## src/rtl/piezo_alarm_gen.sv

```systemverilog
// Parametrised N-channel piezo alarm sequencer.
// Picks the highest-index active request. It plays that channel's square-wave tone, gated by
// an on/off cadence, on a differential piezo pair. A saturating hold timer tracks how long
// alarms have been continuously active.
// Optional build macro: PIEZO_MUTE_EN adds a 'mute' input that silences both legs while the
// sequencer keeps running underneath.

`timescale 1ns/1ps

module piezo_alarm_gen #(
  parameter int unsigned NUM_ALM   = 3,
  parameter int unsigned TONE_W    = 16,
  parameter int unsigned CAD_W     = 12,
  parameter int unsigned TICK_DIV  = 50000,
  parameter int unsigned TMR_TICKS = 1500,
  parameter bit          FAST_SIM  = 1'b0,
  localparam int unsigned IdW      = (NUM_ALM > 1) ? $clog2(NUM_ALM) : 1
) (
  input  logic                      clk,
  input  logic                      rst_n,
  input  logic [NUM_ALM-1:0]        alarm_req,
  input  logic [NUM_ALM*TONE_W-1:0] tone_half,
  input  logic [NUM_ALM*CAD_W-1:0]  on_ticks,
  input  logic [NUM_ALM*CAD_W-1:0]  off_ticks,
  input  logic                      tmr_clr,
`ifdef PIEZO_MUTE_EN
  input  logic                      mute,
`endif
  output logic                      piezo,
  output logic                      piezo_n,
  output logic [IdW-1:0]            active_id,
  output logic                      tmr_full
);

  // Simulation shortcut shrinks both the tick divider and the hold threshold.
  localparam int unsigned Div = FAST_SIM ? 32'd16 : TICK_DIV;
  localparam int unsigned Tmr = FAST_SIM ? 32'd64 : TMR_TICKS;
  localparam int unsigned PW  = (Div > 1) ? $clog2(Div) : 1;
  localparam int unsigned HW  = $clog2(Tmr + 1);

  typedef enum logic [1:0] {
    StIdle = 2'd0,
    StOn   = 2'd1,
    StOff  = 2'd2
  } state_e;

  state_e            state_q, state_d;
  logic [IdW-1:0]    sel_q, sel_d;
  logic [CAD_W-1:0]  cad_q, cad_d;
  logic [TONE_W-1:0] tone_q, tone_d;
  logic              phase_q, phase_d;
  logic [PW-1:0]     presc_q, presc_d;
  logic [HW-1:0]     hold_q, hold_d;

  logic              piezo_d, piezo_n_d, tmr_full_d;
  logic [IdW-1:0]    active_id_d;

  logic              tick;
  logic              any;
  logic [IdW-1:0]    sel;

  // Per-channel configuration fields unpacked for indexed access.
  logic [TONE_W-1:0] tone_arr [NUM_ALM];
  logic [CAD_W-1:0]  on_arr   [NUM_ALM];
  logic [CAD_W-1:0]  off_arr  [NUM_ALM];

  for (genvar g = 0; g < NUM_ALM; g++) begin : g_unpack
    assign tone_arr[g] = tone_half[g*TONE_W +: TONE_W];
    assign on_arr[g]   = on_ticks[g*CAD_W +: CAD_W];
    assign off_arr[g]  = off_ticks[g*CAD_W +: CAD_W];
  end

  // Values of the newly selected channel (used on start/restart).
  logic [TONE_W-1:0] new_tone;
  logic [CAD_W-1:0]  new_on;
  // Values of the latched channel (used on cadence reloads).
  logic [TONE_W-1:0] cur_tone;
  logic [CAD_W-1:0]  cur_on;
  logic [CAD_W-1:0]  cur_off;

  assign new_tone = tone_arr[sel];
  assign new_on   = on_arr[sel];
  assign cur_tone = tone_arr[sel_q];
  assign cur_on   = on_arr[sel_q];
  assign cur_off  = off_arr[sel_q];

  assign any  = |alarm_req;
  assign tick = (presc_q == PW'(Div - 1));

  // Priority encoder: the highest set request bit wins.
  always_comb begin
    sel = '0;
    for (int unsigned i = 0; i < NUM_ALM; i++) begin
      if (alarm_req[i]) begin
        sel = IdW'(i);
      end
    end
  end

  // Free-running cadence prescaler, cleared only by reset.
  always_comb begin
    presc_d = tick ? '0 : presc_q + 1'b1;
  end

  // Sequencer next state: channel select, tone generator and cadence counter.
  always_comb begin
    state_d = state_q;
    sel_d   = sel_q;
    cad_d   = cad_q;
    tone_d  = tone_q;
    phase_d = phase_q;

    if (!any) begin
      state_d = StIdle;
      sel_d   = '0;
      cad_d   = '0;
      tone_d  = '0;
      phase_d = 1'b0;
    end else if ((state_q == StIdle) || (sel != sel_q)) begin
      // Fresh start or priority change: restart on the winning channel.
      sel_d   = sel;
      tone_d  = new_tone;
      phase_d = 1'b1;
      if (new_on == '0) begin
        // Silent channel: park in OFF until its ON length becomes non-zero.
        state_d = StOff;
        cad_d   = '0;
      end else begin
        state_d = StOn;
        cad_d   = new_on;
      end
    end else begin
      unique case (state_q)
        StOn: begin
          if (tone_q == '0) begin
            tone_d  = cur_tone;
            phase_d = ~phase_q;
          end else begin
            tone_d = tone_q - 1'b1;
          end
          if (tick) begin
            if (cad_q <= CAD_W'(1)) begin
              if (cur_off != '0) begin
                state_d = StOff;
                cad_d   = cur_off;
              end else if (cur_on != '0) begin
                // Zero OFF length: continuous tone, tone phase runs on uninterrupted.
                cad_d = cur_on;
              end else begin
                state_d = StOff;
                cad_d   = '0;
              end
            end else begin
              cad_d = cad_q - 1'b1;
            end
          end
        end
        StOff: begin
          if (tick) begin
            if (cad_q <= CAD_W'(1)) begin
              if (cur_on != '0) begin
                state_d = StOn;
                cad_d   = cur_on;
                tone_d  = cur_tone;
                phase_d = 1'b1;
              end else begin
                cad_d = '0;
              end
            end else begin
              cad_d = cad_q - 1'b1;
            end
          end
        end
        default: begin
          state_d = StIdle;
        end
      endcase
    end
  end

  // Hold timer: counts ticks of continuous activity; a clear beats a coincident tick.
  always_comb begin
    hold_d = hold_q;
    if (!any || tmr_clr) begin
      hold_d = '0;
    end else if (tick && (hold_q != HW'(Tmr))) begin
      hold_d = hold_q + 1'b1;
    end
    tmr_full_d = (hold_d == HW'(Tmr));
  end

  // Output decode from next state so every output is a plain register.
  always_comb begin
    piezo_d   = 1'b0;
    piezo_n_d = 1'b0;
    unique case (state_d)
      StOn: begin
        piezo_d   = phase_d;
        piezo_n_d = ~phase_d;
      end
      StOff: begin
        piezo_n_d = 1'b1;
      end
      default: begin
        piezo_d   = 1'b0;
        piezo_n_d = 1'b0;
      end
    endcase
`ifdef PIEZO_MUTE_EN
    if (mute) begin
      piezo_d   = 1'b0;
      piezo_n_d = 1'b0;
    end
`endif
    active_id_d = (state_d == StIdle) ? '0 : sel_d;
  end

  // Sequencer, prescaler and hold-timer state registers.
  always_ff @(posedge clk or negedge rst_n) begin
    if (!rst_n) begin
      state_q <= StIdle;
      sel_q   <= '0;
      cad_q   <= '0;
      tone_q  <= '0;
      phase_q <= 1'b0;
      presc_q <= '0;
      hold_q  <= '0;
    end else begin
      state_q <= state_d;
      sel_q   <= sel_d;
      cad_q   <= cad_d;
      tone_q  <= tone_d;
      phase_q <= phase_d;
      presc_q <= presc_d;
      hold_q  <= hold_d;
    end
  end

  // Registered outputs.
  always_ff @(posedge clk or negedge rst_n) begin
    if (!rst_n) begin
      piezo     <= 1'b0;
      piezo_n   <= 1'b0;
      active_id <= '0;
      tmr_full  <= 1'b0;
    end else begin
      piezo     <= piezo_d;
      piezo_n   <= piezo_n_d;
      active_id <= active_id_d;
      tmr_full  <= tmr_full_d;
    end
  end

endmodule

```

## config.mk

```make
export PLATFORM = asap7
export DESIGN_NAME = piezo_alarm_gen
export DESIGN_NICKNAME = d
export VERILOG_FILES = /design/src/rtl/piezo_alarm_gen.sv
export SDC_FILE = /design/constraint.sdc
export NUM_CORES = 1
export LEC_CHECK = 0
export BUFFER_PORTS_ARGS = -buffer_cell BUFx2_ASAP7_75t_R
export CORE_MARGIN = 1
export CORE_UTILIZATION = 50
export CORNER = BC
export CTS_CLUSTER_DIAMETER = 15
export DETAILED_ROUTE_END_ITERATION = 10
export PLACE_DENSITY = 0.73
export SYNTH_ARGS = -nofsm -noshare
export SYNTH_HDL_FRONTEND = slang
export SYNTH_SLANG_ARGS = --single-unit
```

## constraint.sdc

```tcl
# times in ps, capacitances in fF
create_clock -name clk -period 310 [get_ports clk]
set_input_delay 62 -clock clk [delete_from_list [all_inputs] [get_ports clk]]
set_output_delay 62 -clock clk [all_outputs]
set_load 1 [all_outputs]
```

# Word-level counts from Yosys, hierarchy flattened
# Index checks and enable logic that the tools add are counted.
dict set report op_classes {
  n_lt_le_gt_ge 3
  reduce_logical 13
  n_mux 60
  eq_ne 13
  n_bitwise 4
  add_sub_neg 4
}
# operator n
set ops {}
lappend ops {{12-bit 2-to-1 mux} 15}
lappend ops {{16-bit 2-to-1 mux} 11}
lappend ops {{12-bit binary-select mux with 2-bit select} 3}
lappend ops {{16-bit binary-select mux with 2-bit select} 2}
lappend ops {{16-bit case mux with 2 select lines} 1}
lappend ops {{2-bit 2-to-1 mux} 14}
lappend ops {{12-bit case mux with 2 select lines} 1}
lappend ops {{12-bit nonzero test} 2}
lappend ops {{11-bit 2-to-1 mux} 2}
lappend ops {{16-bit by 1-bit adder with 16-bit output (second input constant)} 1}
lappend ops {{16-bit == test (second input constant)} 1}
lappend ops {{16-bit logical NOT} 1}
lappend ops {{4-bit inequality test (second input constant)} 4}
lappend ops {{16-bit by 1-bit subtractor with 16-bit output (second input constant)} 1}
lappend ops {{12-bit by 1-bit <= comparator with 1-bit output (second input constant)} 1}
lappend ops {{12-bit logical NOT} 1}
lappend ops {{12-bit by 1-bit subtractor with 12-bit output (second input constant)} 1}
lappend ops {{11-bit by 1-bit adder with 11-bit output (second input constant)} 1}
lappend ops {{11-bit == test (second input constant)} 1}
lappend ops {{11-bit inequality test (second input constant)} 1}
lappend ops {{1-bit 2-to-1 mux} 8}
lappend ops {{3-bit >= comparator (second input constant)} 2}
lappend ops {{2-bit inverter with 3-bit output} 2}
lappend ops {{2-bit by 1-bit == test with 1-bit output (second input constant)} 2}
lappend ops {{13 further kinds} 18}
dict set report totals {
  out_inout_bits 5
  word_cells 108
  regBits 65
}

# Longest topological paths before layout
# Gate-level depths: netlist of the first run.
dict set report logic_depth {
  depth_word 14
  ltp_mapped 11
  depth_no_buf 8
}

# Worst setup path before layout of the first run
# Ideal clock, no wire load.
dict set report synth_path {
  path_kind {flip-flop to flip-flop}
  start {register sel_q[1]}
  end {register tone_q[7]}
  stages_incl_launch_ff 12
  setup_ps 14.7
  path_buffers 3
  arrival_ps 266.5
  period_less_slack_ps 281.2
  setup_slack_ps 28.8
  cell_sequence {DFFASRHQNx1 -> BUFx4f -> AND2x2 -> AO21x1 -> AO22x1 -> OR4x1 -> OR4x1 -> AO21x1 -> BUFx6f -> BUFx3 -> NOR2x1 -> AO21x1}
}
dict set report synth_between {
  elab_chain_cells 10
  elab_cells_between_ends 22
  classes_between {eq/ne (5); mux (13); bitwise (1); reduce/logical (3)}
}
# element line
set synth_rtl {}
lappend synth_rtl {{from (decl)} 48} ;# logic [IdW-1:0] sel_q, sel_d;
lappend synth_rtl {{from (signal assigned)} 230} ;# sel_q <= sel_d;
lappend synth_rtl {{2-bit inverter with 3-bit output (implied by the code)} {83, 84}}
lappend synth_rtl {{16-bit binary-select mux with 2-bit select} 83} ;# assign cur_tone = tone_arr[sel_q];
lappend synth_rtl {{16-bit 2-to-1 mux (implied by the code) (2 in series)} 83}
lappend synth_rtl {{16-bit 2-to-1 mux} 161} ;# if (cur_on != '0) begin
lappend synth_rtl {{16-bit 2-to-1 mux} 160} ;# if (cad_q <= CAD_W'(1)) begin
lappend synth_rtl {{16-bit 2-to-1 mux} 159} ;# if (tick) begin
lappend synth_rtl {{16-bit case mux with 2 select lines} 133} ;# unique case (state_q)
lappend synth_rtl {{16-bit 2-to-1 mux} 119} ;# end else if ((state_q == StIdle) || (sel != sel_q)) begin
lappend synth_rtl {{16-bit 2-to-1 mux} 113} ;# if (!any) begin
lappend synth_rtl {{to (signal assigned)} 232} ;# tone_q <= tone_d;
lappend synth_rtl {{to (decl)} 50} ;# logic [TONE_W-1:0] tone_q, tone_d;
# Parallel ways exist; a longest one is shown, timed or not. The select of a mux whose other input is x is not followed.
# A chain may end at the register's enable or synchronous reset.

# Worst setup path after layout of the first run
dict set report layout_path {
  start {register sel_q[1]}
  end {register piezo}
}
dict set report layout_between {
  elab_chain_cells 14
  elab_cells_between_ends 29
  classes_between {eq/ne (2); mux (23); bitwise (1); reduce/logical (3)}
}
# element line
set layout_rtl {}
lappend layout_rtl {{2-bit inverter with 3-bit output (implied by the code)} {84, 85}}
lappend layout_rtl {{12-bit binary-select mux with 2-bit select} 84} ;# assign cur_on = on_arr[sel_q];
lappend layout_rtl {{12-bit 2-to-1 mux (implied by the code) (2 in series)} 84}
lappend layout_rtl {{12-bit nonzero test} {146, 161}}
lappend layout_rtl {{2-bit 2-to-1 mux} 146} ;# end else if (cur_on != '0) begin
lappend layout_rtl {{2-bit 2-to-1 mux} 143} ;# if (cur_off != '0) begin
lappend layout_rtl {{2-bit 2-to-1 mux} 142} ;# if (cad_q <= CAD_W'(1)) begin
lappend layout_rtl {{2-bit 2-to-1 mux} 141} ;# if (tick) begin
lappend layout_rtl {{2-bit case mux with 2 select lines} 133}
lappend layout_rtl {{2-bit 2-to-1 mux} 119}
lappend layout_rtl {{2-bit 2-to-1 mux} 113}
lappend layout_rtl {{2-bit by 1-bit == test with 1-bit output} 196} ;# unique case (state_d)
lappend layout_rtl {{1-bit 2-to-1 mux *} 196}
lappend layout_rtl {{named net piezo_d} 55} ;# logic piezo_d, piezo_n_d, tmr_full_d;
lappend layout_rtl {{to (signal assigned)} 247} ;# piezo <= piezo_d;
lappend layout_rtl {{to (decl)} 29} ;# output logic piezo,
# Mark *: on every way through the listed nets, which the timed path passes. The rest lies on a longest branch. The select of a mux whose other input is x is not followed.

==> run_summary.xml, run 1 <==
<?xml version="1.0" encoding="UTF-8"?>
<metrics>
  <group name="sta">
    <metric name="setup-tns-final" unit="ps">0</metric>
    <metric name="rsz_0062_raised_after_global_routing" unit="">false</metric>
    <metric name="timing.final.crit_period" unit="ps">294.8</metric>
    <metric name="max_slew.worst_pin.slew" unit="ps">101.6</metric>
    <metric name="timing_hold_violations_final" unit="">0</metric>
    <metric name="layout_worst_path_cycle_share" unit="%">95.10</metric>
    <metric name="fin_worst_skew" unit="ps">3.632</metric>
    <metric name="max_freq" unit="MHz">3392</metric>
    <metric name="setup_viol" unit="">0</metric>
    <metric name="slew_headroom" unit="%">68.24</metric>
    <metric name="max_slew_violation_total_from_the_final_report" unit="">0</metric>
  </group>
  <group name="cts">
    <metric name="cts_hold_buf" unit="">0</metric>
    <metric name="h-tree-depth" unit="">3</metric>
    <metric name="cts.sinks" unit="">65</metric>
    <metric name="cts.path.max_buffers" unit="">2</metric>
    <metric name="cts_made_buffers" unit="">9</metric>
    <metric name="clk_pin_slew_worst_paths" unit="ps">17</metric>
    <metric name="cts_root_buf" unit="">BUFx4_ASAP7_75t_R</metric>
    <metric name="tritoncts" unit="">built</metric>
    <metric name="worst_skew_pair.late_latency" unit="ps">48</metric>
  </group>
  <group name="place">
    <metric name="dp.cells" unit="">1016</metric>
    <metric name="dp_hpwl" unit="um">1604</metric>
    <metric name="io_buf_count" unit="">130</metric>
    <metric name="gp_routability_congestion" unit="">0.5702</metric>
  </group>
  <group name="critical_path">
    <metric name="worst_setup_path_startpoint" unit="">sel_q[1]$_DFF_PN0_</metric>
    <metric name="data_required_time_at_the_worst_endpoint" unit="ps">344</metric>
    <metric name="regToRegStartpoint" unit="">sel_q[1]$_DFF_PN0_</metric>
    <metric name="cp_max_fo" unit="">24</metric>
    <metric name="crit_end_category" unit="">register</metric>
    <metric name="cp-start-kind" unit="">register</metric>
    <metric name="rr_worst_depth" unit="">10</metric>
    <metric name="worstSetupPathType" unit="">reg -&gt; reg</metric>
    <metric name="data_arrival_critical_path" unit="ps">329</metric>
  </group>
  <group name="drt">
    <metric name="drtPass1Iterations" unit="">4</metric>
    <metric name="vias" unit="">7697</metric>
    <metric name="route.detailed.wl_per_inst" unit="um">2.024</metric>
    <metric name="drc" unit="">0</metric>
    <metric name="totalWireLength" unit="um">2091</metric>
    <metric name="drt-vias-per-instance" unit="">7.451</metric>
    <metric name="wl_m2" unit="um">819</metric>
    <metric name="dr_wl_m3" unit="um">932</metric>
    <metric name="final_antenna_net_count" unit="">0</metric>
    <metric name="detailroute.wirelength.m4" unit="um">260</metric>
    <metric name="initialDrtViolationCount" unit="">221</metric>
    <metric name="top_layer_used" unit="">M5</metric>
  </group>
  <group name="floorplanning">
    <metric name="dieWidth" unit="um">15.45</metric>
    <metric name="die-height" unit="um">15.45</metric>
    <metric name="die-area" unit="um2">238.6</metric>
    <metric name="design.portCount" unit="">131</metric>
    <metric name="num_rows" unit="">49</metric>
    <metric name="floorplan.initialDensity" unit="%">51.04</metric>
    <metric name="core" unit="um2">177.2</metric>
  </group>
  <group name="power_and_ir_drop">
    <metric name="clkPwrFrac" unit="%">27.4</metric>
    <metric name="p_total" unit="uW">944.3</metric>
    <metric name="leakagePower" unit="uW">0.06012</metric>
    <metric name="combPwrFrac" unit="%">40.4</metric>
    <metric name="vdd_drop_max" unit="uV">2456</metric>
    <metric name="power.density" unit="nW/um2">8871</metric>
    <metric name="switchingPower" unit="uW">334.4</metric>
    <metric name="power.sequential.fraction" unit="%">32.2</metric>
    <metric name="internal-power" unit="uW">609.8</metric>
    <metric name="power.switching_fraction" unit="%">35.42</metric>
  </group>
  <group name="global_routing">
    <metric name="pin_count_of_the_biggest_net_entering_global_routing" unit="">66</metric>
    <metric name="globalRoute.totalOverflow" unit="">0</metric>
    <metric name="global_route.usage.total" unit="%">10.52</metric>
    <metric name="global_route_wire_length_before_repair" unit="um">3346</metric>
    <metric name="first_global_vias" unit="">6887</metric>
  </group>
  <group name="final_layout">
    <metric name="finish.net_count" unit="">1056</metric>
    <metric name="final_layout_size_suffix_gt1_share" unit="%">41.71</metric>
    <metric name="area_growth_syn_to_layout" unit="%">17.72</metric>
    <metric name="final_core_utilization" unit="%">60.08</metric>
    <metric name="num-fill-cells" unit="">1014</metric>
    <metric name="final_cell_count_no_fill" unit="">1033</metric>
    <metric name="antenna_cells_inserted" unit="">0</metric>
    <metric name="final_cell_mix" unit="">131 x BUFx2_ASAP7_75t_R, 107 x AO21x1_ASAP7_75t_R, 90 x AND2x2_ASAP7_75t_R</metric>
    <metric name="layout.cells.most_common" unit="">BUFx2_ASAP7_75t_R</metric>
  </group>
  <group name="flow_run">
    <metric name="timing.max_cap.violations" unit="">0</metric>
  </group>
  <group name="logic_synthesis">
    <metric name="postSynthAreaPerCell" unit="um2">0.1207</metric>
    <metric name="synth.yosys.seq_area_share" unit="%">27.25</metric>
    <metric name="synth.distinct_cells" unit="">35</metric>
    <metric name="ys_ff_latch" unit="">65</metric>
    <metric name="syn_area" unit="um2">90.43</metric>
    <metric name="postSynthCellCount" unit="">749</metric>
    <metric name="ys_warn_count" unit="">1</metric>
  </group>
  <group name="min_path">
    <metric name="worst_hold_path_type" unit="">in -&gt; async</metric>
  </group>
  <group name="outcome">
    <metric name="outcome" unit="">completed</metric>
  </group>
</metrics>
[sequential cells by signal, summed over array words and instances, names as in the netlist]
name and flops:
cad_q 12, state_q 2, piezo 1, active_id 2
piezo_n 1, tone_q 16, hold_q 11, sel_q 2
tmr_full 1, phase_q 1, presc_q 16
[Yosys cell counts, drive strengths merged]
cell type | instances | share of area [%]
OA22 | 1 | 0.16
NOR2 | 29 | 2.9
OA31 | 1 | 0.24
AO32 | 4 | 0.52
AND2 | 90 | 8.7
AO221 | 13 | 2.1
OA21 | 20 | 2.3
NOR3 | 1 | 0.18
OR2 | 26 | 2.5
OAI22 | 13 | 2.1
INV | 58 | 2.8
AND5 | 1 | 0.13
XOR2 | 12 | 2.1
AOI22 | 7 | 1.1
OR4 | 19 | 2.1
AO22 | 27 | 3.9
DFFASRHQN | 65 | 27
OR3 | 18 | 1.7
OR5 | 3 | 0.39
AND4 | 18 | 2.0
TIEHI | 1 | 0.048
AOI21 | 12 | 1.5
NAND2 | 41 | 4.0
AND3 | 31 | 3.0
OA211 | 46 | 5.9
BUF | 49 | 4.2
OAI21 | 15 | 1.9
AO21 | 108 | 10
XNOR2 | 20 | 3.5
[critical path: stages, from the launching register on]
cell and delay [ps]:
DFFASRHQNx1_ASAP7_75t_R 52, BUFx6f_ASAP7_75t_R 23, BUFx3_ASAP7_75t_R 25, AND2x2_ASAP7_75t_R 21
AO21x1_ASAP7_75t_R 15, AO22x1_ASAP7_75t_R 22, OR4x1_ASAP7_75t_R 34, NOR3x1_ASAP7_75t_R 21
AO21x1_ASAP7_75t_R 20, AO21x1_ASAP7_75t_R 20, AND4x1_ASAP7_75t_R 23
[worst paths after layout]
kind / to / slack (ps)
max: piezo$_DFF_PN0_ / 15
min reg2reg: tone_q[1]$_DFFE_PN0P_ / 45
max in group asynchronous: tone_q[1]$_DFFE_PN0P_ / 248
max reg2reg: piezo$_DFF_PN0_ / 15
min: presc_q[11]$_DFF_PN0_ / 32
min in group clk: active_id[1]$_DFF_PN0_ / 32
[cells by family after synthesis]
logic type | share of synthesized area (%)
buf+inv | 7.014
xor+xnor | 5.676
flops | 27.25
compound gates | 32.28
simple gates | 27.73
other cells | 0.04837
[repair_timing]
action	4_1_cts	5_1_grt
endpoints found under the setup margin	0	1
setup buffers	0	0
gates resized for setup	0	1
[stage by stage]
step           worst slack (ps)  hold WS [ps]  cell area (um2)
2_1_floorplan             28.76         42.78            93.22
3_3_place_gp              16.49         44.88            104.5
3_5_place_dp              13.20         45.43            104.5
4_1_cts                   9.160         32.18            106.3
5_1_grt                   8.387         29.50            106.4
6_report                  15.20         31.92            106.4
[layout make-up]
| cell class | instances | area (um2) | share of cell area [%] |
|---|---|---|---|
| Tap cell | 98 | 2.858 | 2.685 |
| Timing Repair Buffer | 154 | 12.16 | 11.42 |
| Tie cell | 65 | 2.843 | 2.671 |
| Clock buffer | 13 | 1.633 | 1.534 |
| Inverter | 58 | 2.566 | 2.411 |
| Clock inverter | 3 | 0.2479 | 0.2328 |
| Sequential cell | 65 | 24.64 | 23.15 |
| Multi-Input combinational cell | 577 | 59.50 | 55.90 |
[power groups by stage]
stage	Combinational, uW	Clock, uW	Sequential (uW)
after floorplan	306	0	305
after global placement	379	0	310
after detailed placement	379	0	310
after CTS	380	259	304
after global routing	397	271	307
final	382	258	304
[routing by layer]
layer  global-route usage (%)  up-vias
M7                          0        -
M6                          0        0
M5                      3.372        0
M4                      3.032       72
M3                      18.97      557
M2                      26.32     4096
M1                          -     2972
No activity file was read; power rests on OpenSTA's default activity.
==> run 2: changes to the inputs <==
--- a/config.mk
+++ b/config.mk
@@ -6,12 +6,15 @@
 export NUM_CORES = 1
 export LEC_CHECK = 0
 export BUFFER_PORTS_ARGS = -buffer_cell BUFx2_ASAP7_75t_R
+export CELL_PAD_IN_SITES_DETAIL_PLACEMENT = 1
+export CELL_PAD_IN_SITES_GLOBAL_PLACEMENT = 1
 export CORE_MARGIN = 1
-export CORE_UTILIZATION = 50
+export CORE_UTILIZATION = 40
 export CORNER = BC
 export CTS_CLUSTER_DIAMETER = 15
 export DETAILED_ROUTE_END_ITERATION = 10
-export PLACE_DENSITY = 0.73
+export PLACE_DENSITY = 0.75
+export REMOVE_ABC_BUFFERS = 1
 export SYNTH_ARGS = -nofsm -noshare
 export SYNTH_HDL_FRONTEND = slang
 export SYNTH_SLANG_ARGS = --single-unit
==> run_summary.xml, run 2 (synthesis results as in run 1) <==
<?xml version="1.0" encoding="UTF-8"?>
<metrics>
  <group name="sta">
    <metric name="rsz_0062_raised_after_global_routing" unit="">true</metric>
    <metric name="fin_worst_skew" unit="ps">2.743</metric>
    <metric name="setup_viol" unit="">0</metric>
    <metric name="max_slew.worst_pin.slew" unit="ps">126.4</metric>
    <metric name="slew_headroom" unit="%">60.51</metric>
    <metric name="layout_setup_ws" unit="ps">3.788</metric>
    <metric name="timing.final.crit_period" unit="ps">306.2</metric>
    <metric name="max_freq" unit="MHz">3266</metric>
    <metric name="layout_worst_path_cycle_share" unit="%">98.78</metric>
    <metric name="setup-tns-final" unit="ps">0</metric>
    <metric name="max_slew_violation_total_from_the_final_report" unit="">0</metric>
    <metric name="timing_hold_violations_final" unit="">0</metric>
  </group>
  <group name="cts">
    <metric name="worst_skew_pair.late_latency" unit="ps">46</metric>
    <metric name="cts.sinks" unit="">65</metric>
    <metric name="cts.path.max_buffers" unit="">2</metric>
    <metric name="h-tree-depth" unit="">3</metric>
    <metric name="cts_made_buffers" unit="">9</metric>
    <metric name="tritoncts" unit="">built</metric>
    <metric name="cts_root_buf" unit="">BUFx4_ASAP7_75t_R</metric>
    <metric name="clk_pin_slew_worst_paths" unit="ps">17</metric>
  </group>
  <group name="drt">
    <metric name="initialDrtViolationCount" unit="">181</metric>
    <metric name="final_antenna_net_count" unit="">0</metric>
    <metric name="vias" unit="">7881</metric>
    <metric name="dr_wl_m3" unit="um">1173</metric>
    <metric name="drc" unit="">0</metric>
    <metric name="route.detailed.wl_per_inst" unit="um">2.337</metric>
    <metric name="drt-vias-per-instance" unit="">7.491</metric>
    <metric name="wl_m2" unit="um">987</metric>
    <metric name="detailroute.wirelength.m4" unit="um">231</metric>
    <metric name="totalWireLength" unit="um">2458</metric>
    <metric name="drtPass1Iterations" unit="">4</metric>
    <metric name="top_layer_used" unit="">M5</metric>
  </group>
  <group name="critical_path">
    <metric name="cp_max_fo" unit="">31</metric>
    <metric name="crit_end_category" unit="">register</metric>
    <metric name="data_required_time_at_the_worst_endpoint" unit="ps">353</metric>
    <metric name="data_arrival_critical_path" unit="ps">349</metric>
    <metric name="cp-start-kind" unit="">register</metric>
    <metric name="worstSetupPathType" unit="">reg -&gt; reg</metric>
  </group>
  <group name="floorplanning">
    <metric name="num_rows" unit="">55</metric>
    <metric name="floorplan.initialDensity" unit="%">40.71</metric>
    <metric name="core" unit="um2">222.1</metric>
    <metric name="die-height" unit="um">17.04</metric>
    <metric name="design.portCount" unit="">131</metric>
    <metric name="dieWidth" unit="um">17.04</metric>
    <metric name="die-area" unit="um2">290.2</metric>
  </group>
  <group name="min_path">
    <metric name="worst_hold_path_type" unit="">in -&gt; async</metric>
  </group>
  <group name="outcome">
    <metric name="outcome" unit="">completed</metric>
  </group>
  <group name="final_layout">
    <metric name="antenna_cells_inserted" unit="">0</metric>
    <metric name="finish.net_count" unit="">1063</metric>
    <metric name="final_layout_size_suffix_gt1_share" unit="%">42.14</metric>
    <metric name="final_standard_cell_area_without_fillers" unit="um2">107.3</metric>
    <metric name="reg.largest.list" unit="">presc_q: 16 flops, tone_q: 16 flops, cad_q: 12 flops</metric>
    <metric name="layout.cells.most_common" unit="">BUFx2_ASAP7_75t_R</metric>
    <metric name="area_growth_syn_to_layout" unit="%">18.64</metric>
    <metric name="final_cell_count_no_fill" unit="">1052</metric>
    <metric name="multiInputGateArea" unit="um2">59.40</metric>
    <metric name="regArea" unit="um2">24.64</metric>
    <metric name="num-fill-cells" unit="">1637</metric>
    <metric name="final_cell_mix" unit="">132 x BUFx2_ASAP7_75t_R, 108 x AO21x1_ASAP7_75t_R, 90 x AND2x2_ASAP7_75t_R</metric>
  </group>
  <group name="power_and_ir_drop">
    <metric name="power.density" unit="nW/um2">8839</metric>
    <metric name="leakagePower" unit="uW">0.06017</metric>
    <metric name="vdd_drop_max" unit="uV">2856</metric>
  </group>
  <group name="global_routing">
    <metric name="global_route_wire_length_before_repair" unit="um">3857</metric>
    <metric name="global_route.usage.total" unit="%">10.40</metric>
    <metric name="first_global_vias" unit="">7573</metric>
    <metric name="pin_count_of_the_biggest_net_entering_global_routing" unit="">44</metric>
    <metric name="globalRoute.totalOverflow" unit="">0</metric>
  </group>
  <group name="place">
    <metric name="dp.cells" unit="">1034</metric>
    <metric name="gp_routability_congestion" unit="">0.5852</metric>
    <metric name="place_ws" unit="ps">13.02</metric>
    <metric name="placed_instance_area" unit="um2">105.2</metric>
    <metric name="dp_hpwl" unit="um">1885</metric>
    <metric name="io_buf_count" unit="">130</metric>
  </group>
  <group name="flow_run">
    <metric name="timing.max_cap.violations" unit="">0</metric>
  </group>
</metrics>
-- run 2: cell count changes in the layout (fill, tap and decap cells not counted), sizes merged --
| cell | delta |
|---|---|
| BUF | +8 |
| NOR2 | -1 |
-- run 2: report_power, final --
group / internal [uW] / leakage (uW) / total, uW / switching (uW)
sequential: 262 / 0.00719 / 305 / 42.8
combinational: 217 / 0.0515 / 393 / 176
clock: 130 / 0.00146 / 251 / 121
-- run 2: stage by stage --
step	total power, uW	hold slack, ps	utilization [%]
after floorplan	596.1	42.78	-
after global placement	698.1	44.57	47.37
after detailed placement	700.3	45.62	47.37
after CTS	947.1	33.60	48.20
after global routing	980.4	30.09	48.30
final	948.3	28.39	48.30
-- run 2: final timing paths --
| kind | from | cells past startpoint | slack, ps | endpoint |
|---|---|---|---|---|
| max | sel_q[1]$_DFF_PN0_ | 10 | 4 | tone_q[9]$_DFFE_PN0P_ |
| min | rst_n | 1 | 28 | hold_q[2]$_DFF_PN0_ |
| max reg2reg | sel_q[1]$_DFF_PN0_ | 10 | 4 | tone_q[9]$_DFFE_PN0P_ |
| min reg2reg | presc_q[0]$_DFF_PN0_ | 0 | 43 | presc_q[0]$_DFF_PN0_ |
| max in group asynchronous | rst_n | 2 | 218 | tone_q[5]$_DFFE_PN0P_ |
| min in group clk | alarm_req[2] | 2 | 36 | active_id[1]$_DFF_PN0_ |
-- run 2: what timing repair did --
item,CTS,global route
setup endpoints to repair,0,4
gates resized for setup,0,1
setup buffers,0,1
hold buffers,0,0
-- run 2: worst max-delay path, cell delays in order (launching register included) --
cell                     delay, ps
DFFASRHQNx1_ASAP7_75t_R         57
INVx3_ASAP7_75t_R               13
BUFx6f_ASAP7_75t_R              21
AO21x1_ASAP7_75t_R              21
AO22x1_ASAP7_75t_R              23
OR4x1_ASAP7_75t_R               29
OR4x1_ASAP7_75t_R               31
AO21x1_ASAP7_75t_R              21
BUFx10_ASAP7_75t_R              22
OA211x2_ASAP7_75t_R             33
AO21x1_ASAP7_75t_R              15
-- run 2: area by class of cell --
cell class	count	area share, %
multi-input cells	576	55.37
flip-flops and latches	65	22.97
repair buffers	162	11.92
well taps	110	2.990
tie cells	65	2.650
inverters	58	2.392
clock buffers	13	1.468
clock inverters	3	0.2446
-- run 2: layer usage --
layer	vias to the layer above	GRT usage, %
M1	2985	-
M2	4353	25.63
M3	459	20.47
M4	84	2.452
M5	0	2.228
M6	0	0
M7	-	0
==> run 3: changes to the inputs <==
--- a/config.mk
+++ b/config.mk
@@ -13,7 +13,8 @@
 export CORNER = BC
 export CTS_CLUSTER_DIAMETER = 15
 export DETAILED_ROUTE_END_ITERATION = 10
-export PLACE_DENSITY = 0.75
+export MAX_ROUTING_LAYER = M5
+export PLACE_DENSITY = 0.78
 export REMOVE_ABC_BUFFERS = 1
 export SYNTH_ARGS = -nofsm -noshare
 export SYNTH_HDL_FRONTEND = slang
==> constraint.sdc (replaced) <==
# times in ps, capacitances in fF
create_clock -name clk -period 260 [get_ports clk]
set_input_delay 52 -clock clk [delete_from_list [all_inputs] [get_ports clk]]
set_output_delay 52 -clock clk [all_outputs]
set_load 1 [all_outputs]
==> run_summary.xml, run 3 (synthesis results as in run 1) <==
<?xml version="1.0" encoding="UTF-8"?>
<metrics>
  <group name="global_routing">
    <metric name="first_global_vias" unit="">8055</metric>
    <metric name="pin_count_of_the_biggest_net_entering_global_routing" unit="">43</metric>
    <metric name="global_route.usage.total" unit="%">14.18</metric>
    <metric name="globalRoute.totalOverflow" unit="">0</metric>
    <metric name="global_route_wire_length_before_repair" unit="um">4024</metric>
  </group>
  <group name="floorplanning">
    <metric name="dieWidth" unit="um">17.04</metric>
    <metric name="floorplan.initialDensity" unit="%">40.71</metric>
    <metric name="die-area" unit="um2">290.2</metric>
    <metric name="num_rows" unit="">55</metric>
    <metric name="core" unit="um2">222.1</metric>
    <metric name="die-height" unit="um">17.04</metric>
    <metric name="design.portCount" unit="">131</metric>
  </group>
  <group name="power_and_ir_drop">
    <metric name="switchingPower" unit="uW">446.8</metric>
    <metric name="power.switching_fraction" unit="%">37.07</metric>
    <metric name="combPwrFrac" unit="%">46.8</metric>
    <metric name="power.density" unit="nW/um2">10130</metric>
    <metric name="p_total" unit="uW">1205</metric>
    <metric name="vdd_drop_max" unit="uV">3480</metric>
    <metric name="clkPwrFrac" unit="%">24.4</metric>
    <metric name="power.sequential.fraction" unit="%">28.8</metric>
    <metric name="internal-power" unit="uW">758.4</metric>
    <metric name="leakagePower" unit="uW">0.07304</metric>
  </group>
  <group name="place">
    <metric name="io_buf_count" unit="">130</metric>
    <metric name="dp_hpwl" unit="um">2057</metric>
    <metric name="placed_instance_area" unit="um2">113.4</metric>
    <metric name="gp_routability_congestion" unit="">0.6508</metric>
  </group>
  <group name="final_layout">
    <metric name="antenna_cells_inserted" unit="">0</metric>
    <metric name="final_cell_mix" unit="">133 x BUFx2_ASAP7_75t_R, 123 x BUFx3_ASAP7_75t_R, 106 x AO21x1_ASAP7_75t_R</metric>
    <metric name="final_core_utilization" unit="%">53.58</metric>
    <metric name="final_layout_size_suffix_gt1_share" unit="%">49.58</metric>
    <metric name="finish.net_count" unit="">1180</metric>
    <metric name="layout.cells.most_common" unit="">BUFx2_ASAP7_75t_R</metric>
    <metric name="area_growth_syn_to_layout" unit="%">31.62</metric>
    <metric name="reg.largest.list" unit="">presc_q: 16 flops, tone_q: 16 flops, cad_q: 12 flops</metric>
    <metric name="final_standard_cell_area_without_fillers" unit="um2">119.0</metric>
  </group>
  <group name="sta">
    <metric name="timing.final.crit_period" unit="ps">283.7</metric>
    <metric name="max_slew.worst_pin.slew" unit="ps">94.20</metric>
    <metric name="setup-tns-final" unit="ps">-489.0</metric>
    <metric name="layout_setup_ws" unit="ps">-23.68</metric>
    <metric name="layout_worst_path_cycle_share" unit="%">109.1</metric>
    <metric name="max_freq" unit="MHz">3525</metric>
    <metric name="setup_viol" unit="">32</metric>
    <metric name="fin_worst_skew" unit="ps">3.809</metric>
    <metric name="max_slew_violation_total_from_the_final_report" unit="">0</metric>
    <metric name="slew_headroom" unit="%">70.56</metric>
    <metric name="rsz_0062_raised_after_global_routing" unit="">true</metric>
    <metric name="timing_hold_violations_final" unit="">0</metric>
  </group>
  <group name="drt">
    <metric name="vias" unit="">8428</metric>
    <metric name="drc" unit="">0</metric>
    <metric name="drt-vias-per-instance" unit="">7.210</metric>
    <metric name="route.detailed.wl_per_inst" unit="um">2.240</metric>
    <metric name="final_antenna_net_count" unit="">0</metric>
    <metric name="drtPass1Iterations" unit="">4</metric>
    <metric name="initialDrtViolationCount" unit="">176</metric>
    <metric name="totalWireLength" unit="um">2619</metric>
  </group>
  <group name="cts">
    <metric name="cts_hold_buf" unit="">0</metric>
    <metric name="cts_made_buffers" unit="">9</metric>
    <metric name="tritoncts" unit="">built</metric>
    <metric name="cts.path.max_buffers" unit="">2</metric>
    <metric name="cts.sinks" unit="">65</metric>
    <metric name="cts_root_buf" unit="">BUFx4_ASAP7_75t_R</metric>
    <metric name="worst_skew_pair.late_latency" unit="ps">49</metric>
    <metric name="clk_pin_slew_worst_paths" unit="ps">21</metric>
    <metric name="h-tree-depth" unit="">3</metric>
  </group>
  <group name="critical_path">
    <metric name="worstSetupPathType" unit="">reg -&gt; reg</metric>
    <metric name="data_arrival_critical_path" unit="ps">318</metric>
    <metric name="data_required_time_at_the_worst_endpoint" unit="ps">295</metric>
    <metric name="reg2reg_setup_slack" unit="ps">-24</metric>
    <metric name="crit_end_category" unit="">register</metric>
    <metric name="cp-start-kind" unit="">register</metric>
    <metric name="rr_worst_depth" unit="">10</metric>
    <metric name="worstReg2RegEnd" unit="">cad_q[0]$_DFFE_PN0P_</metric>
    <metric name="regToRegStartpoint" unit="">sel_q[1]$_DFF_PN0_</metric>
    <metric name="cp_max_fo" unit="">8</metric>
  </group>
  <group name="outcome">
    <metric name="outcome" unit="">finished, violations left</metric>
    <metric name="violations" unit="">negative setup slack</metric>
  </group>
  <group name="min_path">
    <metric name="worst_hold_path_type" unit="">in -&gt; async</metric>
  </group>
  <group name="flow_run">
    <metric name="timing.max_cap.violations" unit="">0</metric>
  </group>
</metrics>
## run 3: changes by cell type in the layout (fill, tap and decap cells not counted), moves of 7 or more
cell                delta
AND2x4_ASAP7_75t_R     +7
AO22x2_ASAP7_75t_R     +8
AND2x2_ASAP7_75t_R     -7
AO22x1_ASAP7_75t_R     -8
BUFx6f_ASAP7_75t_R    +14
BUFx3_ASAP7_75t_R    +100
## run 3: area by class of cell
| cell class | count | area [um2] |
|---|---|---|
| Timing Repair Buffer | 278 | 23.63 |
| Clock buffer | 10 | 1.152 |
| Sequential cell | 65 | 24.64 |
| Multi-Input combinational cell | 577 | 60.16 |
| Clock inverter | 6 | 0.8165 |
| Fill cell | 1680 | 103.1 |
| Inverter | 58 | 2.566 |
| Tap cell | 110 | 3.208 |
| Tie cell | 65 | 2.843 |
## run 3: power groups by stage
stage	sequential, uW	clock, uW	combinational (uW)
4_1_cts	347	298	550
3_5_place_dp	354	0	539
3_3_place_gp	354	0	535
2_1_floorplan	369	0	342
5_1_grt	349	311	584
6_report	347	295	563
## run 3: layer usage
metal	GRT usage (%)	vias to the layer above	part of all wire [%]	wire length [um]
M1	-	3220	-	-
M2	25.46	4603	38	994
M3	22.09	525	48	1267
M4	3.164	80	11	284
M5	2.341	0	2.8	73
M6	-	0	0	0
M7	-	-	0	0
## run 3: per-stage QoR
step	hold slack, ps	cells	worst slack, ps
finish	8.464	1169	-23.68
global route	9.347	1169	-27.19
CTS	11.41	1151	-19.13
detailed placement	44.87	1123	-19.95
global placement	45.04	1123	-16.27
floorplan	35.10	764	-221.1
## run 3: critical path, cell delays in order (launching register included)
cell and delay [ps]:
DFFASRHQNx1_ASAP7_75t_R 58, INVx3_ASAP7_75t_R 21, NOR2x2_ASAP7_75t_R 19, BUFx6f_ASAP7_75t_R 18, AO22x1_ASAP7_75t_R 23, OR4x1_ASAP7_75t_R 38
NOR3x1_ASAP7_75t_R 23, BUFx3_ASAP7_75t_R 19, OA21x2_ASAP7_75t_R 16, OA21x2_ASAP7_75t_R 15, AO21x1_ASAP7_75t_R 14
## run 3: what timing repair did
action	CTS	global route
pin swaps	15	30
endpoints found under the setup margin	34	36
cloned	3	2
resized for setup	17	17
setup buffers	9	16
## run 3: how the worst max path moves through the flow
stage	from	to	slack, ps	cells past startpoint
after floorplan	sel_q[1]$_DFF_PN0_	tone_q[9]$_DFFE_PN0P_	-221	8
after detailed placement	sel_q[1]$_DFF_PN0_	piezo$_DFF_PN0_	-20	10
after global routing	sel_q[1]$_DFF_PN0_	cad_q[0]$_DFFE_PN0P_	-27	10
final	sel_q[1]$_DFF_PN0_	cad_q[0]$_DFFE_PN0P_	-24	10
after CTS	sel_q[1]$_DFF_PN0_	cad_q[0]$_DFFE_PN0P_	-19	11
after global placement	sel_q[1]$_DFF_PN0_	piezo$_DFF_PN0_	-16	10
